**src/rtl/pin_entry_ctrl.sv**
```systemverilog
// Keypad PIN collector: gathers BCD digits, hands the PIN downstream over valid/ready,
// tracks verdicts and retains the card. Optional idle timeout enabled by `define PIN_TIMEOUT_EN.
module pin_entry_ctrl #(
  parameter int unsigned DIGITS    = 4,
  parameter int unsigned MAX_TRIES = 3,
  parameter int unsigned TIMEOUT   = 1000
) (
  input  logic                clk,
  input  logic                rst_n,
  input  logic                card_in,
  input  logic                key_valid,
  input  logic [3:0]          key_code,
  input  logic                pin_ready,
  input  logic                pin_ok,
  input  logic                pin_reject,
  output logic                pin_valid,
  output logic [4*DIGITS-1:0] pin_bcd,
  output logic [3:0]          digit_count,
  output logic [1:0]          attempts_left,
  output logic                card_retain,
  output logic                timeout,
  output logic                busy
);

  localparam int unsigned PinW     = 4 * DIGITS;
  localparam logic [3:0]  DigitMax = 4'(DIGITS);
  localparam logic [1:0]  AttInit  = 2'(MAX_TRIES);
  localparam logic [3:0]  KeyClear = 4'hA;
  localparam logic [3:0]  KeyEnter = 4'hB;
  localparam logic [3:0]  KeyCancel = 4'hC;

  typedef enum logic [2:0] {
    StIdle, StCollect, StPresent, StWait, StDone, StLocked
  } state_e;

  state_e          state_q, state_d;
  logic [PinW-1:0] pin_q, pin_d;
  logic [3:0]      cnt_q, cnt_d;
  logic [1:0]      att_q, att_d;
  logic            pin_valid_q, pin_valid_d;
  logic            busy_q, busy_d;
  logic            retain_q, retain_d;
  logic [PinW+3:0] shifted;

  assign shifted = {pin_q, key_code};

`ifdef PIN_TIMEOUT_EN
  localparam int unsigned IdleW = $clog2(TIMEOUT + 1);
  logic [IdleW-1:0] idle_q, idle_d;
  logic             timeout_q, timeout_d;
`endif

  always_ff @(posedge clk) begin
    if (!rst_n) begin
      state_q     <= StIdle;
      pin_q       <= '0;
      cnt_q       <= '0;
      att_q       <= AttInit;
      pin_valid_q <= 1'b0;
      busy_q      <= 1'b0;
      retain_q    <= 1'b0;
`ifdef PIN_TIMEOUT_EN
      idle_q      <= '0;
      timeout_q   <= 1'b0;
`endif
    end else begin
      state_q     <= state_d;
      pin_q       <= pin_d;
      cnt_q       <= cnt_d;
      att_q       <= att_d;
      pin_valid_q <= pin_valid_d;
      busy_q      <= busy_d;
      retain_q    <= retain_d;
`ifdef PIN_TIMEOUT_EN
      idle_q      <= idle_d;
      timeout_q   <= timeout_d;
`endif
    end
  end

  always_comb begin
    state_d = state_q;
    pin_d   = pin_q;
    cnt_d   = cnt_q;
    att_d   = att_q;
`ifdef PIN_TIMEOUT_EN
    idle_d    = '0;
    timeout_d = 1'b0;
`endif
    unique case (state_q)
      StIdle: begin
        if (card_in) state_d = StCollect;
      end
      StCollect: begin
        // Card removal outranks keys and the idle timeout.
        if (!card_in) begin
          state_d = StIdle;
        end else if (key_valid) begin
          if (key_code <= 4'd9) begin
            if (cnt_q < DigitMax) begin
              pin_d = shifted[PinW-1:0];
              cnt_d = cnt_q + 4'd1;
            end
          end else if (key_code == KeyClear) begin
            pin_d = '0;
            cnt_d = '0;
          end else if (key_code == KeyEnter) begin
            if (cnt_q == DigitMax) state_d = StPresent;
          end else if (key_code == KeyCancel) begin
            state_d = StIdle;
          end
`ifdef PIN_TIMEOUT_EN
        end else if (idle_q == IdleW'(TIMEOUT - 1)) begin
          timeout_d = 1'b1;
          state_d   = StIdle;
        end else begin
          idle_d = idle_q + 1'b1;
`endif
        end
      end
      StPresent: begin
        if (!card_in) state_d = StIdle;
        else if (pin_ready) state_d = StWait;
      end
      StWait: begin
        if (!card_in) begin
          state_d = StIdle;
        end else if (pin_ok) begin
          state_d = StDone;
          pin_d   = '0;
          cnt_d   = '0;
        end else if (pin_reject) begin
          att_d   = att_q - 2'd1;
          pin_d   = '0;
          cnt_d   = '0;
          state_d = (att_q == 2'd1) ? StLocked : StCollect;
        end
      end
      StDone: begin
        if (!card_in) state_d = StIdle;
      end
      StLocked: ;
      default: state_d = StIdle;
    endcase
    // The buffer and retry budget are already fresh on the first IDLE cycle.
    if (state_d == StIdle) begin
      pin_d = '0;
      cnt_d = '0;
      att_d = AttInit;
    end
  end

  always_comb begin
    pin_valid_d = (state_d == StPresent);
    busy_d      = (state_d == StCollect) || (state_d == StPresent) || (state_d == StWait);
    retain_d    = (state_d == StLocked);
  end

  assign pin_valid     = pin_valid_q;
  assign pin_bcd       = pin_q;
  assign digit_count   = cnt_q;
  assign attempts_left = att_q;
  assign card_retain   = retain_q;
  assign busy          = busy_q;
`ifdef PIN_TIMEOUT_EN
  assign timeout = timeout_q;
`else
  assign timeout = 1'b0;
`endif

endmodule
```
**config.mk**
```make
export PLATFORM = ihp-sg13g2
export DESIGN_NAME = pin_entry_ctrl
export DESIGN_NICKNAME = d
export VERILOG_FILES = /design/src/rtl/pin_entry_ctrl.sv
export SDC_FILE = /design/constraint.sdc
export NUM_CORES = 1
export LEC_CHECK = 0
export BUFFER_PORTS_ARGS = -buffer_cell sg13g2_buf_4
export CAP_MARGIN = 10
export CORE_MARGIN = 22
export CORE_UTILIZATION = 51
export CTS_CLUSTER_SIZE = 5
export DETAILED_ROUTE_END_ITERATION = 8
export GPL_TIMING_DRIVEN = 1
export PLACE_DENSITY = 0.81
export REMOVE_ABC_BUFFERS = 1
export SLEW_MARGIN = 15
export SYNTH_ARGS = -nofsm -noshare
export SYNTH_HDL_FRONTEND = slang
export SYNTH_SLANG_ARGS = --single-unit
```
**constraint.sdc**
```tcl
create_clock -name clk -period 1.19 [get_ports clk]
set_input_delay 0.0595 -clock clk [delete_from_list [all_inputs] [get_ports clk]]
set_output_delay 0.0595 -clock clk [all_outputs]
set_load 0.02 [all_outputs]
```
==> metrics.md, run 1 <==
| Metric | Value |
|---|---|
| Initial antenna violation count | `0` |
| GR Util All Layers | `5.68%` |
| Synth top area share | `48.2%` |
| Most frequent cells after synthesis | `dfrbpq_1, a22oi_1, nand2b_1` |
| Setup Viol. Count Final | `0` |
| Rel. slew slack | `89.0%` |
| First-pass GRT wire length | `8990 µm` |
| Inst Count DP | `254` |
| Critical path class | `register to register` |
| Yosys warns | `1` |
| Nets@finish | `287` |
| Pwr Density | `451 nW/µm²` |
| Synth unique cells | `28` |
| Fillers | `256` |
| Multi-input gate area | `1270 µm²` |
| CTS H-tree lvls | `2` |
| Crit path capture type | `register` |
| IO Count | `37` |
| Syn Std Cell Area | `2840 µm²` |
| Final HPWL DP | `4410 µm` |
| P_leak | `111 nW` |
| Largest net degree at the start of global routing | `9` |
| Count leader, synth | `dfrbpq_1` |
| Clock latency on the worst-skew pair | `0.19 ns` |
| Final WS setup | `0.0265 ns` |
| Area grow syn2layout | `39.7%` |
| Grt total ovfl | `0` |
| Top achievable clock speed | `859 MHz` |
| GPL Wtd Cong | `0.514` |
| Metal2 usage | `14.7%` |
| CTS Sinks | `28` |
| CTS tree | `done` |
| Vias post-DR | `1543` |
| Worst Tran Pin Value | `0.276 ns` |
| Seq cells post-synth | `28` |
| Fraction of layout cells with a size suffix above 1 | `22.6%` |
| First-pass iteration count of the detailed router | `4` |
| WHS Path Cells | `2` |
| Initial Util | `53.2%` |
| Register area | `1380 µm²` |
| Tightest hold margin | `0.0458 ns` |
| Ranking of synthesized cells by area | `dfrbpq_1, a22oi_1, nand2b_1` |
| Avg WL per Cell | `21.3 µm` |
| Final hold violation count | `0` |
| Outcome | `finished clean` |
| CTS buffer count | `5` |
| DR DRC count | `0` |
| CP arrival | `1.24 ns` |
| Worst Skew | `0.00545 ns` |
| Worst r2r path cells | `9` |
| Post-synth top area cell | `dfrbpq_1` |
| Cell Rows | `19` |
| Crit path max fanout | `5` |
| Tmin final | `1.16 ns` |
| Post-route non-filler standard cell count | `274` |
| N_diodes | `0` |
| PortBufs | `35` |
| Core Region | `5340 µm²` |
| Worst-case clock buffer depth | `2` |
| Post-CTS Hold Buffers | `0` |
| Clock Pin Slew Worst Setup and Hold Paths | `0.05 ns` |
| Full die area | `14100 µm²` |
| Pre-CTS setup slack | `-0.0395 ns` |
| Initial drt markers | `80` |
| Synth Flop Type | `dfrbpq_1` |
| Average vias per placed instance | `5.63` |
| Required @ worst endpoint | `1.26 ns` |
| VDD IR max | `7.30 mV` |
| Setup tns final | `0 ns` |
| Register area share after synthesis | `48.2%` |
| Max-fanout violation count | `0` |
| Tap cells | `0` |
| Final slew viol count | `0` |
| Die width | `119 µm` |
| Hold Crit Class | `input port to register` |
| Die height | `119 µm` |
| Crit path launch type | `register` |
| Root Driver | `buf_4` |
| Max-Cap Viols | `0` |
| Unrepaired setup endpoints after global routing | `yes` |
| Antenna viol nets, final | `0` |
| Gr busiest metal | `Metal2` |
| GR Util Metal3 | `8.76%` |
| Final Cycle Share | `97.8%` |
| Metal4 GRT Util | `0%` |
| DRT Wirelength | `5830 µm` |
| Number of global-route vias before repair | `1480` |
| Synth Instances | `178` |
| Avg Cell Area, Syn | `16.0 µm²` |
==> cells in the final DEF, fill, tap and decap left out, types with 3 or more instances in the layout <==
cell type / instances
inv_1: 9
tiehi: 28
a21oi_1: 5
a22oi_1: 20
and3_1: 3
nand2b_1: 19
nand4_1: 4
a221oi_1: 3
buf_4: 41
buf_2: 7
nand3_1: 18
nand3b_1: 5
buf_1: 25
dfrbpq_2: 3
buf_8: 6
nor2_1: 7
nand2_1: 6
dfrbpq_1: 25
and2_1: 6
a21o_1: 3
nor2b_1: 5
o21ai_1: 12
==> critical path: stages (launching register included) <==
cell	delay, ns
dfrbpq_2	0.21
nand3b_1	0.12
a21o_1	0.12
a221oi_1	0.11
buf_2	0.14
buf_8	0.09
buf_8	0.07
buf_1	0.06
nand2b_1	0.07
a22oi_1	0.05
==> layer usage <==
metal | vias to the layer above | routed length (µm) | part of all wire, %
Metal3 | 44 | 2420 | 42
Metal1 | 819 | - | -
Metal2 | 680 | 3180 | 55
Metal4 | 0 | 226 | 3.9
Metal5 | - | 0 | 0
==> logic make-up after synthesis <==
group	count (synthesis)	share of synthesized area (%)
AOI/OAI and AO/OA	43	15.9
xor gates and xnor gates	2	1.02
buffers and inverters	21	7.02
DFF	28	48.2
muxes	1	0.638
other	2	0.510
and+or+nand+nor	81	26.7
==> cell type report <==
type / instances / share of cell area (%)
Sequential cell: 28 / 34.6
Multi-Input combinational cell: 127 / 31.9
Timing Repair Buffer: 76 / 25.1
Tie cell: 29 / 5.29
Clock buffer: 5 / 1.83
Inverter: 9 / 1.23
==> flip-flops by register name, summed over array words and instances (netlist names) <==
signal,count
attempts_left,2
busy,1
card_retain,1
digit_count,4
pin_bcd,16
pin_valid,1
state_q,3
==> report_power, final <==
group	switching (mW)	total (mW)	internal, mW
Sequential	0.00288	1.27	1.27
Combinational	0.0858	0.177	0.0912
Clock	0.191	0.346	0.156
==> metrics by stage <==
stage | power, mW | utilization (%) | instance area (µm²)
finish | 1.79 | 74.4 | 3980
floorplan | 1.36 | - | 2890
global route | 1.85 | 74.4 | 3980
CTS | 1.77 | 70.2 | 3750
detailed placement | 1.42 | 68.3 | 3650
global placement | 1.42 | 68.0 | 3640
==> final timing paths <==
kind	startpoint	endpoint	slack, ns
setup / recovery	state_q[2]	pin_bcd[15]	0.03
hold / removal	rst_n	state_q[0]	0.05
hold reg to reg	pin_bcd[15]	pin_bcd[15]	0.31
setup reg to reg	state_q[2]	pin_bcd[15]	0.03
==> what timing repair did <==
action,CTS,global route
gates resized for setup,4,17
setup buffers,1,14
pin swaps,1,10
cloned,0,0
endpoints found under the setup margin,8,19
(Power assumes the default switching activity.)
==> run 2: changes to the inputs <==
--- a/config.mk
+++ b/config.mk
@@ -12,7 +12,7 @@
 export CTS_CLUSTER_SIZE = 5
 export DETAILED_ROUTE_END_ITERATION = 8
 export GPL_TIMING_DRIVEN = 1
-export PLACE_DENSITY = 0.81
+export PLACE_DENSITY = 0.82
 export REMOVE_ABC_BUFFERS = 1
 export SLEW_MARGIN = 15
 export SYNTH_ARGS = -nofsm -noshare
==> run 2 against run 1 <==
- critical path type unchanged
- power shrank 1.6%
- critical path depth down 2
- non-clock buffer count decreased by 7
- sequential power about the same
- setup slack better by 0.0072 ns
- final area fell by 3.1%
- flip-flop and latch count stayed put
- clock power fell by 3%
==> metrics.md, run 2 (synthesis results as in run 1) <==
| Metric | Value |
|---|---|
| Levels on crit path | `7` |
| Hold Crit Class | `input port to register` |
| Core Region | `5340 µm²` |
| Full die area | `14100 µm²` |
| Vias post-DR | `1519` |
| Final hold violation count | `0` |
| First-pass GRT wire length | `8640 µm` |
| P_leak | `114 nW` |
| Cell Rows | `19` |
| DRT Wirelength | `5910 µm` |
| Top achievable clock speed | `865 MHz` |
| Total chip power | `1.76 mW` |
| Final slew viol count | `0` |
| Rel. slew slack | `89.4%` |
| Grt total ovfl | `0` |
| First-pass iteration count of the detailed router | `4` |
| Pre-CTS setup slack | `-0.00756 ns` |
| Initial Util | `53.2%` |
| Worst-case clock buffer depth | `2` |
| Final Cycle Share | `97.2%` |
| VDD IR max | `5.08 mV` |
| Worst Skew | `0.00227 ns` |
| CTS H-tree lvls | `2` |
| DRT Metal2 WL | `3260 µm` |
| Critical-path top delay cell | `dfrbpq_2` |
| CTS tree | `done` |
| Setup Viol. Count Final | `0` |
| Most frequent cells in the layout | `buf_4, tiehi, dfrbpq_1` |
| Unrepaired setup endpoints after global routing | `yes` |
| Post-CTS Hold Buffers | `0` |
| Commonest non-fill, non-tap cell in the layout | `buf_4` |
| DR DRC count | `0` |
| Die width | `119 µm` |
| Outcome | `finished clean` |
| Detail Route Metal4 WL | `160 µm` |
| PortBufs | `35` |
| Crit path launch type | `register` |
| Clock latency on the worst-skew pair | `0.19 ns` |
| Die height | `119 µm` |
| Largest net degree at the start of global routing | `9` |
| Pwr Density | `458 nW/µm²` |
| Fraction of layout cells with a size suffix above 1 | `22.5%` |
| CTS Sinks | `28` |
| CP top delay family | `compound AO/OA/AOI/OAI gates` |
| Max FFs per register | `16` |
| IO Count | `37` |
| Buf/Inv on CP | `2` |
| Required @ worst endpoint | `1.25 ns` |
| Crit path capture type | `register` |
| Tap cells | `0` |
| Worst r2r path cells | `7` |
| WHS Path Cells | `2` |
| GR Util All Layers | `5.52%` |
| GPL Wtd Cong | `0.492` |
| Fillers | `269` |
| Initial antenna violation count | `0` |
| CTS buffer count | `5` |
| Critical path class | `register to register` |
| Max-Cap Viols | `0` |
| Tmin final | `1.16 ns` |
| Antenna viol nets, final | `0` |
| Average vias per placed instance | `5.69` |
| CP Cell Sequence | `nand3b_1, a21o_1, a221oi_1, buf_2, buf_8, nand3_1, a22oi_1` |
| N_diodes | `0` |
| Worst Tran Pin Value | `0.267 ns` |
| Area grow syn2layout | `35.3%` |
| Tightest hold margin | `0.0397 ns` |
| CP arrival | `1.21 ns` |
| Nets@finish | `280` |
| Post-route non-filler standard cell count | `267` |
| Initial drt markers | `140` |
| Crit path max fanout | `7` |
| Root Driver | `buf_4` |
| Avg WL per Cell | `22.1 µm` |
| Number of global-route vias before repair | `1439` |
| Wire length on Metal3 | `2440 µm` |
| Max-fanout violation count | `0` |
| Final WS setup | `0.0336 ns` |
| Clock Pin Slew Worst Setup and Hold Paths | `0.05 ns` |
| Max stage delay on crit path | `0.22 ns` |
| Inst Count DP | `253` |
| Final HPWL DP | `4420 µm` |
## run 2: cell count changes in the layout (fill, tap and decap cells not counted), moves of 2 or more
cell | before | now
buf_16 | 2 | 0
buf_2 | 7 | 4
buf_4 | 41 | 43
buf_1 | 25 | 22
## run 2: timing repair
item                       CTS  global route
setup buffers                0            10
pin swaps                    0             7
gates cloned                 0             0
setup endpoints to repair   14            18
gates resized for setup      5            17
## run 2: routing by layer
metal   track usage, %  share of wire [%]  vias up
Metal4               0                2.7        5
Metal1               -                  -      804
Metal3            8.51                 41       33
Metal5               0               0.74        -
Metal2            14.3                 55      677
## run 2: layout make-up
cell class                 count  area [µm²]  area share, %
multi-input combinational    127        1280           33.1
sequential                    28        1380           35.8
tie                           29         210           5.47
clock buffer                   5        72.6           1.89
timing repair buffer          69         865           22.5
inverter                       9        49.0           1.27
## run 2: report_power, final
part / internal, mW / switching [mW] / total (mW)
clock network: 0.155 / 0.181 / 0.337
registers: 1.27 / 0.00354 / 1.27
logic: 0.0761 / 0.0813 / 0.157
total: 1.50 / 0.266 / 1.76
## run 2: path summary, 6_finish.rpt
| path | from | endpoint | slack, ns |
|---|---|---|---|
| worst min register to register | pin_bcd[12] | pin_bcd[12] | 0.31 |
| worst min-delay path | rst_n | state_q[0] | 0.04 |
| worst max-delay path | state_q[0] | pin_bcd[5] | 0.03 |
| worst max register to register | state_q[0] | pin_bcd[5] | 0.03 |
## run 2: per-stage QoR
step	instance area (µm²)	setup TNS [ns]	utilization [%]
after floorplan	2890	-13.36	-
after global placement	3640	0	68.1
after detailed placement	3640	-0.0166	68.1
after CTS	3720	0	69.6
after global routing	3850	-0.257	72.1
final	3850	0	72.1
==> run 3: changes to the inputs <==
--- a/config.mk
+++ b/config.mk
@@ -12,7 +12,7 @@
 export CTS_CLUSTER_SIZE = 5
 export DETAILED_ROUTE_END_ITERATION = 8
 export GPL_TIMING_DRIVEN = 1
-export PLACE_DENSITY = 0.82
+export PLACE_DENSITY = 0.76
 export REMOVE_ABC_BUFFERS = 1
 export SLEW_MARGIN = 15
 export SYNTH_ARGS = -nofsm -noshare
==> run 3 against run 2 <==
- die area unchanged
- first-iteration DRC count down 24%
- largest cell class unchanged
- final area down 1.4%
- flip-flop and latch count unchanged
- count of clock-buffer cells in the layout unchanged
- critical endpoint is now pin_bcd[14]
- non-clock buffer count down 3
- worst hold slack better by 0.00063 ns
==> metrics.md, run 3 (synthesis results as in run 1) <==
| Metric | Value |
|---|---|
| Area after DPL | `3600 µm²` |
| Clock Pin Slew Worst Setup and Hold Paths | `0.05 ns` |
| First-pass iteration count of the detailed router | `4` |
| Nets@finish | `277` |
| Cell Rows | `19` |
| Full die area | `14100 µm²` |
| Hold Crit Endpoint | `state_q[0]` |
| Design area | `3800 µm²` |
| Min-delay src | `rst_n` |
| Register area | `1380 µm²` |
| P_leak | `119 nW` |
| CTS tree | `done` |
| Worst reg2reg path endpoint | `pin_bcd[14]` |
| IO Count | `37` |
| Unrepaired setup endpoints after global routing | `yes` |
| Initial antenna violation count | `0` |
| Clock latency on the worst-skew pair | `0.19 ns` |
| Buf/Inv on CP | `2` |
| Reg2Reg Setup Slack | `0.03 ns` |
| Max FFs per register | `16` |
| Crit path max fanout | `6` |
| Setup Viol. Count Final | `0` |
| Grt total ovfl | `0` |
| N_diodes | `0` |
| Required @ worst endpoint | `1.26 ns` |
| Final WS setup | `0.0304 ns` |
| Worst r2r path cells | `7` |
| Worst-case clock buffer depth | `2` |
| Tap cells | `0` |
| Number of global-route vias before repair | `1502` |
| Critical path class | `register to register` |
| Initial drt markers | `106` |
| Worst Skew | `0.00377 ns` |
| Area grow syn2layout | `33.5%` |
| Final HPWL DP | `4650 µm` |
| Root Driver | `buf_4` |
| Hold Crit Class | `input port to register` |
| Die height | `119 µm` |
| GPL Wtd Cong | `0.511` |
| Setup tns final | `0 ns` |
| PortBufs | `35` |
| Average vias per placed instance | `5.84` |
| CTS Sinks | `28` |
| DR DRC count | `0` |
| Commonest non-fill, non-tap cell in the layout | `buf_4` |
| Vias post-DR | `1543` |
| Crit path launch type | `register` |
| Die width | `119 µm` |
| Total chip power | `1.76 mW` |
| First-pass GRT wire length | `9210 µm` |
| WHS Path Cells | `2` |
| Core Region | `5340 µm²` |
| Max stage delay on crit path | `0.21 ns` |
| Outcome | `finished clean` |
| Most frequent cells in the layout | `buf_4, tiehi, dfrbpq_1` |
| Max-Cap Viols | `0` |
| Rel. slew slack | `89.1%` |
| Final hold violation count | `0` |
| Pre-CTS setup slack | `-0.0465 ns` |
| CTS H-tree lvls | `2` |
| Max-fanout violation count | `0` |
| Final Cycle Share | `97.4%` |
| Fillers | `262` |
| Tmin final | `1.16 ns` |
| GR Util All Layers | `5.84%` |
| CTS buffer count | `5` |
| Crit path capture type | `register` |
| Antenna viol nets, final | `0` |
| CP top delay family | `compound AO/OA/AOI/OAI gates` |
| Worst Tran Pin Value | `0.274 ns` |
| Final slew viol count | `0` |
| CP arrival | `1.23 ns` |
| R2r startpoint | `state_q[0]` |
| Top achievable clock speed | `862 MHz` |
| Tightest hold margin | `0.0404 ns` |
| Pwr Density | `464 nW/µm²` |
| Post-CTS Hold Buffers | `0` |
| VDD IR max | `5.63 mV` |
| Largest net degree at the start of global routing | `9` |
| Multi-input gate area | `1270 µm²` |
| Critical-path top delay cell | `dfrbpq_2` |
| Fraction of layout cells with a size suffix above 1 | `22.3%` |
| CP Cell Sequence | `nand3b_1, a21o_1, a221oi_1, buf_2, buf_1, nand3_1, a22oi_1` |
| Avg WL per Cell | `21.8 µm` |
| DRT Wirelength | `5760 µm` |
| Initial Util | `53.2%` |
==> run 3: cell count changes in the layout (fill, tap and decap cells not counted), sizes merged <==
cell,delta
buf,-3
==> run 3: repair_timing <==
action	CTS	global route
hold endpoints to repair	0	0
resized for setup	3	11
pin swaps	2	9
setup endpoints to repair	4	22
setup buffers	1	8
cloned	0	0
==> run 3: worst max-delay path by stage <==
stage	start	to	slack [ns]	cells after the start
2_1_floorplan	state_q[1]	digit_count[2]	-0.71	5
3_3_place_gp	state_q[0]	pin_bcd[6]	0.05	7
3_5_place_dp	state_q[0]	pin_bcd[9]	-0.05	7
4_1_cts	state_q[0]	pin_bcd[9]	0.004	7
5_1_grt	state_q[0]	pin_bcd[15]	-0.04	7
6_report	state_q[0]	pin_bcd[14]	0.03	7
==> run 3: worst reg2reg max path, delay by kind of cell, from the launching register on <==
kind,cells,stage delay [ns]
AOI/OAI and AO/OA,3,0.36
buffers and inverters,2,0.27
DFF,1,0.21
and+or+nand+nor,2,0.20
==> run 3: layer usage <==
metal / routed length (µm) / global-route usage, % / part of all wire [%]
Metal5: 0 / 0 / 0
Metal4: 256 / 0 / 4.4
Metal3: 2530 / 9.10 / 44
Metal2: 2980 / 15.0 / 52
==> run 3: report_power, final <==
group	total [mW]	internal (mW)	switching, mW
combinational	0.152	0.0715	0.0799
sequential	1.27	1.27	0.00306
clock	0.340	0.155	0.185
total	1.76	1.49	0.268
==> run 3: layout make-up <==
class / instances / area share [%]
Clock buffer: 5 / 1.91
Inverter: 9 / 1.29
Multi-Input combinational cell: 127 / 33.3
Sequential cell: 28 / 36.3
Tie cell: 29 / 5.54
Timing Repair Buffer: 66 / 21.6
==> run 3: metrics by stage <==
stage / util [%] / cells
2_1_floorplan: - / 193
3_3_place_gp: 67.4 / 250
3_5_place_dp: 67.4 / 250
4_1_cts: 69.0 / 256
5_1_grt: 71.1 / 264
6_report: 71.1 / 264
